==> src/rtl/mips_pkg.sv <==
// Shared definitions for the MIPS pipeline: datapath widths, ALU operation
// codes, forwarding select codes and the memory-stage control bundle.
package mips_pkg;

  localparam int unsigned DATA_W     = 32;
  localparam int unsigned ALU_CTRL_W = 3;
  localparam int unsigned OP_W       = 5;
  localparam int unsigned FWD_W      = 2;

  // ALU control codes; any other code yields result 0, no overflow.
  typedef enum logic [ALU_CTRL_W-1:0] {
    ALU_AND = 3'b000,
    ALU_OR  = 3'b001,
    ALU_ADD = 3'b010,
    ALU_SUB = 3'b110,
    ALU_SLT = 3'b111
  } alu_op_e;

  // Operand source selects; 2'b11 is never generated and falls back to RF.
  typedef enum logic [FWD_W-1:0] {
    FWD_RF  = 2'b00,
    FWD_WB  = 2'b01,
    FWD_MEM = 2'b10
  } fwd_sel_e;

  // Controls carried from EX into the memory stage.
  typedef struct packed {
    logic reg_write;
    logic mem2reg;
    logic mem_wr;
  } mem_ctrl_t;

endpackage

==> src/rtl/alu_core.sv <==
// Combinational ALU for the execute stage.
// Ports:
//   src_a, src_b  operands
//   alu_control   operation code (see mips_pkg::alu_op_e)
//   result        AND/OR/ADD/SUB/SLT result, 0 for unused codes
//   ovf           signed overflow of ADD/SUB, 0 otherwise
module alu_core
  import mips_pkg::*;
#(
  parameter int unsigned data_width     = DATA_W,
  parameter int unsigned alu_ctrl_width = ALU_CTRL_W
) (
  input  logic [data_width-1:0]     src_a,
  input  logic [data_width-1:0]     src_b,
  input  logic [alu_ctrl_width-1:0] alu_control,
  output logic [data_width-1:0]     result,
  output logic                      ovf
);

  localparam int unsigned MSB = data_width - 1;

  logic [data_width-1:0] w_sum;
  logic [data_width-1:0] w_diff;
  logic                  w_lt;

  assign w_sum  = src_a + src_b;
  assign w_diff = src_a - src_b;
  assign w_lt   = $signed(src_a) < $signed(src_b);

  // Operation select; overflow looks only at operand and result sign bits.
  always_comb begin
    result = '0;
    ovf    = 1'b0;
    case (alu_control)
      alu_ctrl_width'(ALU_AND): result = src_a & src_b;
      alu_ctrl_width'(ALU_OR):  result = src_a | src_b;
      alu_ctrl_width'(ALU_ADD): begin
        result = w_sum;
        ovf    = (src_a[MSB] == src_b[MSB]) && (w_sum[MSB] != src_a[MSB]);
      end
      alu_ctrl_width'(ALU_SUB): begin
        result = w_diff;
        ovf    = (src_a[MSB] != src_b[MSB]) && (w_diff[MSB] != src_a[MSB]);
      end
      alu_ctrl_width'(ALU_SLT): result = {{(data_width-1){1'b0}}, w_lt};
      default: begin
        result = '0;
        ovf    = 1'b0;
      end
    endcase
  end

endmodule

==> src/rtl/execute_stage.sv <==
// MIPS execute stage: MEM/WB operand forwarding, ALU, destination select and
// the EX/MEM pipeline register.
// Ports:
//   clk, reset                 clock, async active-high reset of EX/MEM
//   *_e                        ID/EX pipeline register contents
//   reg_write_w/write_reg_w/result_w  writeback-stage write port
//   write_reg_e, forward_ae/be combinational destination and forward selects
//   *_m, ovf_m                 EX/MEM pipeline register outputs
module execute_stage
  import mips_pkg::*;
#(
  parameter int unsigned data_width     = DATA_W,
  parameter int unsigned alu_ctrl_width = ALU_CTRL_W,
  parameter int unsigned op_width       = OP_W
) (
  input  logic                      clk,
  input  logic                      reset,
  input  logic                      reg_write_e,
  input  logic                      mem2reg_e,
  input  logic                      mem_wr_e,
  input  logic                      alu_src_e,
  input  logic                      reg_dst_e,
  input  logic [alu_ctrl_width-1:0] alu_control_e,
  input  logic [data_width-1:0]     rd1_e,
  input  logic [data_width-1:0]     rd2_e,
  input  logic [op_width-1:0]       rse,
  input  logic [op_width-1:0]       rte,
  input  logic [op_width-1:0]       rde,
  input  logic [data_width-1:0]     sign_extend_e,
  input  logic                      reg_write_w,
  input  logic [op_width-1:0]       write_reg_w,
  input  logic [data_width-1:0]     result_w,
  output logic [op_width-1:0]       write_reg_e,
  output logic [1:0]                forward_ae,
  output logic [1:0]                forward_be,
  output logic                      reg_write_m,
  output logic                      mem2reg_m,
  output logic                      mem_wr_m,
  output logic [data_width-1:0]     alu_out_m,
  output logic [data_width-1:0]     write_data_m,
  output logic [op_width-1:0]       write_reg_m,
  output logic                      ovf_m
);

  mem_ctrl_t             r_ctrl;
  logic [data_width-1:0] r_alu_out;
  logic [data_width-1:0] r_write_data;
  logic [op_width-1:0]   r_write_reg;
  logic                  r_ovf;

  logic [data_width-1:0] w_src_a;
  logic [data_width-1:0] w_fwd_b;
  logic [data_width-1:0] w_src_b;
  logic [data_width-1:0] w_alu_result;
  logic                  w_alu_ovf;
  logic                  w_mem_hit_a;
  logic                  w_mem_hit_b;
  logic                  w_wb_hit_a;
  logic                  w_wb_hit_b;

  assign write_reg_e = reg_dst_e ? rde : rte;

  // Register 0 is hardwired, so a write to it is never a forwarding source.
  assign w_mem_hit_a = r_ctrl.reg_write && (r_write_reg != '0) && (r_write_reg == rse);
  assign w_mem_hit_b = r_ctrl.reg_write && (r_write_reg != '0) && (r_write_reg == rte);
  assign w_wb_hit_a  = reg_write_w && (write_reg_w != '0) && (write_reg_w == rse);
  assign w_wb_hit_b  = reg_write_w && (write_reg_w != '0) && (write_reg_w == rte);

  // Forward selects: the younger MEM result wins over WB.
  always_comb begin
    forward_ae = FWD_RF;
    forward_be = FWD_RF;
    if (w_mem_hit_a)     forward_ae = FWD_MEM;
    else if (w_wb_hit_a) forward_ae = FWD_WB;
    if (w_mem_hit_b)     forward_be = FWD_MEM;
    else if (w_wb_hit_b) forward_be = FWD_WB;
  end

  // Operand muxes; the unused 2'b11 select falls back to register-file data.
  always_comb begin
    w_src_a = rd1_e;
    w_fwd_b = rd2_e;
    case (forward_ae)
      FWD_WB:  w_src_a = result_w;
      FWD_MEM: w_src_a = r_alu_out;
      default: w_src_a = rd1_e;
    endcase
    case (forward_be)
      FWD_WB:  w_fwd_b = result_w;
      FWD_MEM: w_fwd_b = r_alu_out;
      default: w_fwd_b = rd2_e;
    endcase
  end

  assign w_src_b = alu_src_e ? sign_extend_e : w_fwd_b;

  alu_core #(
    .data_width     (data_width),
    .alu_ctrl_width (alu_ctrl_width)
  ) u_alu (
    .src_a       (w_src_a),
    .src_b       (w_src_b),
    .alu_control (alu_control_e),
    .result      (w_alu_result),
    .ovf         (w_alu_ovf)
  );

  // EX/MEM pipeline register; store data is the forwarded B operand.
  always_ff @(posedge clk or posedge reset) begin
    if (reset) begin
      r_ctrl       <= '0;
      r_alu_out    <= '0;
      r_write_data <= '0;
      r_write_reg  <= '0;
      r_ovf        <= 1'b0;
    end else begin
      r_ctrl       <= '{reg_write: reg_write_e, mem2reg: mem2reg_e, mem_wr: mem_wr_e};
      r_alu_out    <= w_alu_result;
      r_write_data <= w_fwd_b;
      r_write_reg  <= write_reg_e;
      r_ovf        <= w_alu_ovf;
    end
  end

  assign reg_write_m  = r_ctrl.reg_write;
  assign mem2reg_m    = r_ctrl.mem2reg;
  assign mem_wr_m     = r_ctrl.mem_wr;
  assign alu_out_m    = r_alu_out;
  assign write_data_m = r_write_data;
  assign write_reg_m  = r_write_reg;
  assign ovf_m        = r_ovf;

endmodule
==> config.mk <==
export PLATFORM = asap7
export DESIGN_NAME = execute_stage
export DESIGN_NICKNAME = d
export VERILOG_FILES = /design/src/rtl/mips_pkg.sv /design/src/rtl/alu_core.sv /design/src/rtl/execute_stage.sv
export SDC_FILE = /design/constraint.sdc
export NUM_CORES = 1
export LEC_CHECK = 0
export BUFFER_PORTS_ARGS = -buffer_cell BUFx2_ASAP7_75t_R
export CORE_ASPECT_RATIO = 0.75
export CORE_UTILIZATION = 53
export CORNER = WC
export DETAILED_ROUTE_END_ITERATION = 10
export GPL_ROUTABILITY_DRIVEN = 0
export PLACE_DENSITY_LB_ADDON = 0.3
export SYNTH_ARGS = -nofsm -noshare
export SYNTH_HDL_FRONTEND = slang
export SYNTH_SLANG_ARGS = --single-unit
==> constraint.sdc <==
# times in ps, capacitances in fF
create_clock -name clk -period 990 [get_ports clk]
set_input_delay 0 -clock clk [delete_from_list [all_inputs] [get_ports clk]]
set_output_delay 0 -clock clk [all_outputs]
set_load 1 [all_outputs]
==> out/results.ini, run 1 <==
[outcome]
run_status=finished, final reports clean

[layout]
final_common_cell=BUFx2
drive_above_1_share=0.518
antenna_cells=0
final_cell_mix=BUFx2, INVx1, AO21x1, AND3x1, OR3x1
syn2layout_area_growth_pct=18.5
utilization=0.643
nets=1969

[worst_hold_path]
min_to=write_data_m[29]$_DFF_PP0_
min_path_type=in -> reg
holdPathStages=6
min_from=result_w[29]

[sta]
drv_slew=0
fin_ws_ps=11.2
slew_headroom=0.181
skew_ps=7.35
period_share=0.989
fin_crit_ps=979
fmax_mhz=1020
setup_viol=0
hold_viol=0
fin_setup_tns_ps=0
tightest_slew_ps=262

[clocking]
cts_num_sinks=73
cts_buffers=9
cts_tree=done
cts.clk_slew.worst_paths_ps=44
cts_buffer_depth=2
clk_latency_ps=100
cts_root_buffer=BUFx4
htree_levels=3

[logic_synthesis]
ys_seq_elements=73
synthCells=1394
synth_area_per_cell_um2=0.125
synth_ff_type=DFFASRHQNx1
netlist_area_um2=174
yosysSeqAreaShare=0.159
async_flop_share=1.00
ys.warnings.count=1
ys_types=51

[route]
drt-total-wl_um=5830
viasPerCell=8.56
drt-pass1-iter-count=4
wl_per_cell_um=3.03
drtIter0Drc=502
ant_nets=0
dr_total_vias=16500
route.detailed.drc=0

[place]
dpl_worst_slack_ps=19.8
dp_hpwl_um=4510
io_buffer_count=240

[critical_path]
r2r-end=alu_out_m[24]$_DFF_PP0_
r2r_setup_slack_ps=11
r2r_start=write_reg_m[0]$_DFF_PP0_
arrival_ps=1052
end_kind=flip-flop
path_class=reg -> reg
cp-start-kind=flip-flop
rr_worst_depth=17
path_max_fanout=11
cp.required_ps=1063

[grt]
grt_pass1_wl_um=8440
gr-total-overflow=0
grt_usage=0.166
grt_pass1_vias=14700
grt_max_degree=55

[floorplan]
rows=57
io_pins=241
core_um2=322
dieArea_um2=406
dieWidth_um=22.9
start_util=0.542
die_h_um=17.7

[power]
p_leak_nw=2080
power_density_nw_per_um2=1710
ir_drop_uv=896

[flow_run]
cap_violations=0

==> flip-flops by register name (all words and copies together), names as in the netlist <==
register / cells
write_data_m: 32
alu_out_m: 32
mem2reg_m: 1
write_reg_m: 5
reg_write_m: 1
ovf_m: 1
mem_wr_m: 1
==> per-layer routing <==
layer	vias to the layer above	GRT usage	part of all wire	routed length, um
M7	-	0	0	0
M6	2	0	0	0
M5	4	0.0480	0.044	255
M4	232	0.0619	0.17	983
M3	1680	0.328	0.47	2760
M2	8755	0.372	0.31	1830
M1	5828	-	-	-
==> metrics by stage <==
stage	area, um^2	hold slack [ps]	total power, W	std cells
finish	207	4.50	0.000353	1927
global placement	193	6.88	0.000289	1756
floorplan	178	-18.9	0.000247	1466
CTS	205	0.635	0.000347	1915
detailed placement	193	6.94	0.000290	1756
global route	207	0.0791	0.000361	1927
==> logic make-up (layout without fill, tap and decap cells) <==
logic type | count (synthesis) | in the layout | share of synthesized area
adders and majority gates | 65 | 65 | 0.0498
buffers and inverters | 222 | 569 | 0.0762
AOI/OAI and AO/OA | 462 | 462 | 0.365
and+or+nand+nor | 451 | 451 | 0.239
other | 1 | 73 | 0.000251
DFF | 73 | 73 | 0.159
xor gates and xnor gates | 120 | 120 | 0.111
==> critical path: stages, from the launching register on <==
cell and delay [ps]:
DFFASRHQNx1 130, XOR2x2 64, AND5x1 81, NAND2x2 29, INVx3 37, OA31x2 57
AOI21x1 22, INVx2 39, FAx1 52, AO22x1 53, OA211x2 59, OA211x2 58
AO21x1 53, AO21x1 51, AO21x1 44, AO21x1 36, XNOR2x2 43, AO221x1 39
==> what timing repair did <==
item,CTS,global route
hold buffers,143,0
hold endpoints to repair,71,0
gates resized for setup,0,5
setup buffers,0,12
endpoints found under the setup margin,0,10
==> where the power goes <==
part | internal (W) | switching (W)
Combinational | 0.000116 | 0.000115
Clock | 0.0000203 | 0.0000293
Sequential | 0.0000629 | 0.00000788
==> cell usage after synthesis, types with 22 or more instances <==
| cell type | count | area share |
|---|---|---|
| OA21x2 | 64 | 0.037 |
| OA31x2 | 41 | 0.051 |
| MAJx2 | 63 | 0.047 |
| XNOR2x2 | 70 | 0.064 |
| AOI21x1 | 31 | 0.021 |
| OR2x2 | 22 | 0.011 |
| DFFASRHQNx1 | 73 | 0.16 |
| OAI21x1 | 55 | 0.037 |
| OR3x1 | 96 | 0.048 |
| AO221x1 | 26 | 0.022 |
| NAND2x1 | 60 | 0.030 |
| XOR2x2 | 41 | 0.038 |
| AO21x1 | 108 | 0.054 |
| BUFx2 | 75 | 0.031 |
| AO31x2 | 60 | 0.080 |
| AND3x1 | 107 | 0.054 |
| AND2x2 | 88 | 0.044 |
| INVx1 | 123 | 0.031 |
==> cell type report <==
cell class,count,area [um^2]
Clock buffer,12,1.34
Clock inverter,4,0.321
Fill cell,1645,115
Inverter,126,5.64
Multi-Input combinational cell,1098,133
Sequential cell,73,27.7
Tap cell,114,3.32
Tie cell,73,3.19
Timing Repair Buffer,427,31.8
==> worst max path at each step <==
stage,start,end
2_1_floorplan,write_reg_m[2]$_DFF_PP0_,alu_out_m[24]$_DFF_PP0_
3_3_place_gp,write_reg_m[1]$_DFF_PP0_,alu_out_m[29]$_DFF_PP0_
3_5_place_dp,write_reg_m[1]$_DFF_PP0_,alu_out_m[24]$_DFF_PP0_
4_1_cts,write_reg_m[1]$_DFF_PP0_,alu_out_m[0]$_DFF_PP0_
5_1_grt,write_reg_m[0]$_DFF_PP0_,alu_out_m[0]$_DFF_PP0_
6_report,write_reg_m[0]$_DFF_PP0_,alu_out_m[24]$_DFF_PP0_
(Power assumes the default switching activity.)
==> run 2: changes to the inputs <==
- HOLD_SLACK_MARGIN: unset -> 6.0
==> out/results.ini, run 2 (same netlist as run 1, synthesis figures left out) <==
[layout]
final_cell_mix=BUFx2, INVx1, AO21x1, AND3x1, OR3x1
stdcell_count=1945
nets=1987
utilization=0.647
syn2layout_area_growth_pct=19.3
fillers=1648
drive_above_1_share=0.523
antenna_cells=0
final_area_um2=208
final_common_cell=BUFx2

[grt]
grt_pass1_wl_um=8530
gr-total-overflow=0
grt_max_degree=55
grt_usage=0.168
grt_pass1_vias=14800

[route]
drt-pass1-iter-count=4
viasPerCell=8.61
wl_per_cell_um=3.02
drtIter0Drc=552
dr_total_vias=16800
route.detailed.drc=0
ant_nets=0
drt-total-wl_um=5880

[clocking]
cts_tree=done
cts_buffers=9
cts_num_sinks=73
clk_latency_ps=99
htree_levels=3
cts.clk_slew.worst_paths_ps=41
cts_root_buffer=BUFx4
cts_buffer_depth=2

[critical_path]
path_class=reg -> reg
critical-path-top-delay-family=compound AO/OA/AOI/OAI gates
path_max_fanout=28
end_kind=flip-flop
slowest_stage=DFFASRHQNx1
critPathBufInv=3
arrival_ps=1055
cp_cell_sequence=BUFx2 -> XNOR2x2 -> OR5x1 -> BUFx3 -> OR3x1 -> OA31x2 -> OA21x2 -> OA222x2 -> AO32x1 -> AO21x1 -> AO21x1 -> NAND3x1 -> AND2x2 -> MAJx2 -> AO21x1 -> BUFx2
cp-start-kind=flip-flop
cpPeakStageDelay_ps=124
timing.critical_path.mode_cell=AO21x1
cp.required_ps=1063

[place]
dpl_worst_slack_ps=19.8
dp_cells=1756
io_buffer_count=240
dp_hpwl_um=4510
placed_area_um2=193

[sta]
slew_headroom=0.196
fmax_mhz=1020
tightest_slew_ps=257
rsz0062_at_grt=true
drv_slew=0
fin_setup_tns_ps=0
hold_viol=0
setup_viol=0
fin_crit_ps=983
skew_ps=7.02
fin_ws_ps=7.27
period_share=0.993

[floorplan]
io_pins=241
die_h_um=17.7
dieWidth_um=22.9
dieArea_um2=406
start_util=0.542
core_um2=322
rows=57

[power]
p_leak_nw=2100
power_density_nw_per_um2=1700
ir_drop_uv=891

[outcome]
run_status=finished, final reports clean

[worst_hold_path]
min_path_type=in -> reg

[flow_run]
cap_violations=0

[run 2: layout make-up]
cell class                      instances  area, um^2  share of cell area
Sequential cell                        73        27.7               0.133
Clock buffer                           12        1.34             0.00645
Tap cell                              114        3.32              0.0160
Inverter                              126        5.64              0.0271
Timing Repair Buffer                  445        33.1               0.159
Multi-Input combinational cell       1098         133               0.641
Tie cell                               73        3.19              0.0154
Clock inverter                          4       0.321             0.00154
[run 2: per-layer routing]
metal,global-route usage,routed length [um],vias up
M1,-,-,5865
M2,0.373,1830,8906
M3,0.332,2790,1738
M4,0.0644,986,235
M5,0.0500,269,8
M6,0,2,4
M7,0,0,-
[run 2: worst paths after layout]
check                                         start                          to  slack [ps]  depth (start not counted)
hold reg to reg             alu_out_m[18]$_DFF_PP0_  write_data_m[18]$_DFF_PP0_          97                          1
max in group asynchronous                     reset      alu_out_m[2]$_DFF_PP0_         890                          5
hold / removal                    sign_extend_e[31]             ovf_m$_DFF_PP0_           9                          5
setup / recovery           write_reg_m[1]$_DFF_PP0_      alu_out_m[0]$_DFF_PP0_           7                         16
min in group asynchronous                     reset          mem_wr_m$_DFF_PP0_          25                          5
setup reg to reg           write_reg_m[1]$_DFF_PP0_      alu_out_m[0]$_DFF_PP0_           7                         16
[run 2: timing repair]
action                     in CTS  in global routing
setup endpoints to repair       0                 10
hold endpoints to repair       72                  1
hold buffers                  161                  1
resized for setup               0                  7
setup buffers                   0                 11
[run 2: worst register-to-register path, stage by stage, from the launching register on]
cell and delay, ps:
DFFASRHQNx1 124, BUFx2 48, XNOR2x2 51, OR5x1 82, BUFx3 68, OR3x1 57
OA31x2 54, OA21x2 39, OA222x2 50, AO32x1 67, AO21x1 56, AO21x1 64
NAND3x1 50, AND2x2 49, MAJx2 42, AO21x1 29, BUFx2 26
[run 2: stage by stage]
stage          total power [W]  hold WS, ps
2_1_floorplan         0.000247        -18.9
3_3_place_gp          0.000289         6.88
3_5_place_dp          0.000290         6.94
4_1_cts               0.000348         6.20
5_1_grt               0.000363         6.63
6_report              0.000354         9.01
[run 2: power by group]
group          leakage [nW]   total, W  switching [W]  internal (W)
logic                  1900   0.000234       0.000116      0.000116
clock network          27.3  0.0000494      0.0000291     0.0000203
registers               171  0.0000710     0.00000797     0.0000629
==> run 3: changes to the inputs <==
- RECOVER_POWER: unset -> 25
==> out/results.ini, run 3 (same netlist as run 1, synthesis figures left out) <==
[grt]
gr-total-overflow=0
grt_max_degree=55
grt_pass1_wl_um=8530
grt_pass1_vias=14800
grt_usage=0.168

[critical_path]
path_max_fanout=28
r2r_start=write_reg_m[1]$_DFF_PP0_
end_kind=flip-flop
arrival_ps=1055
path_class=reg -> reg
r2r-end=alu_out_m[0]$_DFF_PP0_
cp-start-kind=flip-flop
r2r_setup_slack_ps=7
rr_worst_depth=16
cp.required_ps=1062

[sta]
rsz0062_at_grt=true
drv_slew=46
period_share=0.992
slew_headroom=-0.0932
fin_crit_ps=983
tightest_slew_ps=350
setup_viol=0
fmax_mhz=1020
fin_setup_tns_ps=0
hold_viol=0
skew_ps=7.19

[power]
ir_drop_uv=894
p_total_w=0.000354
internal_power_w=0.000200
comb_power_share=0.660
p_sw_frac=0.430
p_sw_w=0.000152
seqPwrFrac=0.201
p_leak_nw=2100
pwr-share-clk=0.139
power_density_nw_per_um2=1700

[route]
viasPerCell=8.61
drt-pass1-iter-count=4
route.detailed.drc=0
drtIter0Drc=537
wl_m4_um=988
dr_total_vias=16700
wl_per_cell_um=3.02
drt-total-wl_um=5870
ant_nets=0
wl_m2_um=1830
wl_m3_um=2780

[floorplan]
start_util=0.542
dieArea_um2=406
dieWidth_um=22.9
io_pins=241
rows=57
die_h_um=17.7
core_um2=322

[worst_hold_path]
holdPathStages=5
min_to=ovf_m$_DFF_PP0_
min_path_type=in -> reg
min_from=sign_extend_e[31]

[layout]
antenna_cells=0
final_cell_mix=BUFx2, INVx1, AO21x1, AND3x1, OR3x1
drive_above_1_share=0.522
fillers=1647
nets=1987
syn2layout_area_growth_pct=19.2
stdcell_count=1945
final_common_cell=BUFx2

[place]
io_buffer_count=240
dp_hpwl_um=4510
dp_cells=1756

[clocking]
htree_levels=3
cts_buffers=9
cts_tree=done
cts_num_sinks=73
cts_buffer_depth=2
cts_root_buffer=BUFx4
cts.clk_slew.worst_paths_ps=41
clk_latency_ps=100

[outcome]
run_status=finished with violations
violations=max-slew violations

[flow_run]
cap_violations=0

[run 3: changes by cell type in the layout (fill, tap and decap cells not counted)]
cell | previous run | this run
INVx3 | 6 | 5
BUFx3 | 6 | 5
BUFx2 | 432 | 433
INVx1 | 121 | 122
[run 3: power by group through the flow]
| stage | sequential (W) | combinational (W) | clock, W |
|---|---|---|---|
| finish | 0.0000711 | 0.000234 | 0.0000494 |
| global route | 0.0000712 | 0.000240 | 0.0000513 |
| CTS | 0.0000710 | 0.000228 | 0.0000489 |
| detailed placement | 0.0000726 | 0.000217 | 0 |
| global placement | 0.0000724 | 0.000217 | 0 |
| floorplan | 0.0000703 | 0.000177 | 0 |
[run 3: layer usage]
| metal | track usage | vias up |
|---|---|---|
| M6 | 0 | 4 |
| M3 | 0.332 | 1737 |
| M1 | - | 5866 |
| M5 | 0.0500 | 8 |
| M4 | 0.0644 | 254 |
| M7 | 0 | - |
| M2 | 0.373 | 8871 |
[run 3: worst max-delay path by stage]
stage | from | end | slack, ps | depth (start not counted)
2_1_floorplan | write_reg_m[2]$_DFF_PP0_ | alu_out_m[24]$_DFF_PP0_ | 21 | 19
3_3_place_gp | write_reg_m[1]$_DFF_PP0_ | alu_out_m[29]$_DFF_PP0_ | 34 | 14
3_5_place_dp | write_reg_m[1]$_DFF_PP0_ | alu_out_m[24]$_DFF_PP0_ | 20 | 17
4_1_cts | write_reg_m[1]$_DFF_PP0_ | alu_out_m[0]$_DFF_PP0_ | 8 | 16
5_1_grt | write_reg_m[1]$_DFF_PP0_ | alu_out_m[0]$_DFF_PP0_ | -7 | 16
6_report | write_reg_m[1]$_DFF_PP0_ | alu_out_m[0]$_DFF_PP0_ | 7 | 16
[run 3: layout make-up]
type	instances	area, um^2	area share
clock buffers	12	1.34	0.00645
clock inverters	4	0.321	0.00154
well taps	114	3.32	0.0160
tie cells	73	3.19	0.0154
repair buffers	445	33.0	0.159
multi-input cells	1098	133	0.642
inverters	126	5.61	0.0270
flip-flops and latches	73	27.7	0.133
[run 3: repair_timing]
item	in CTS	in global routing
gates resized for setup	0	7
setup buffers	0	11
hold endpoints to repair	72	1
hold buffers	161	1
setup endpoints to repair	0	10
[run 3: through the flow]
step | setup slack [ps] | util | area (um^2) | hold slack [ps]
2_1_floorplan | 21.4 | - | 178 | -18.9
3_3_place_gp | 34.5 | 0.601 | 193 | 6.88
3_5_place_dp | 19.8 | 0.601 | 193 | 6.94
4_1_cts | 8.10 | 0.643 | 207 | 6.20
5_1_grt | -6.58 | 0.646 | 208 | 6.63
6_report | 7.50 | 0.646 | 208 | 9.13
[run 3: critical path, stage by stage, from the launching register on]
cell and delay, ps:
DFFASRHQNx1 124, BUFx2 48, XNOR2x2 51, OR5x1 82, BUFx3 68, OR3x1 56
OA31x2 54, OA21x2 38, OA222x2 50, AO32x1 67, AO21x1 55, AO21x1 63
NAND3x1 49, AND2x2 49, MAJx2 42, AO21x1 28, BUFx2 26
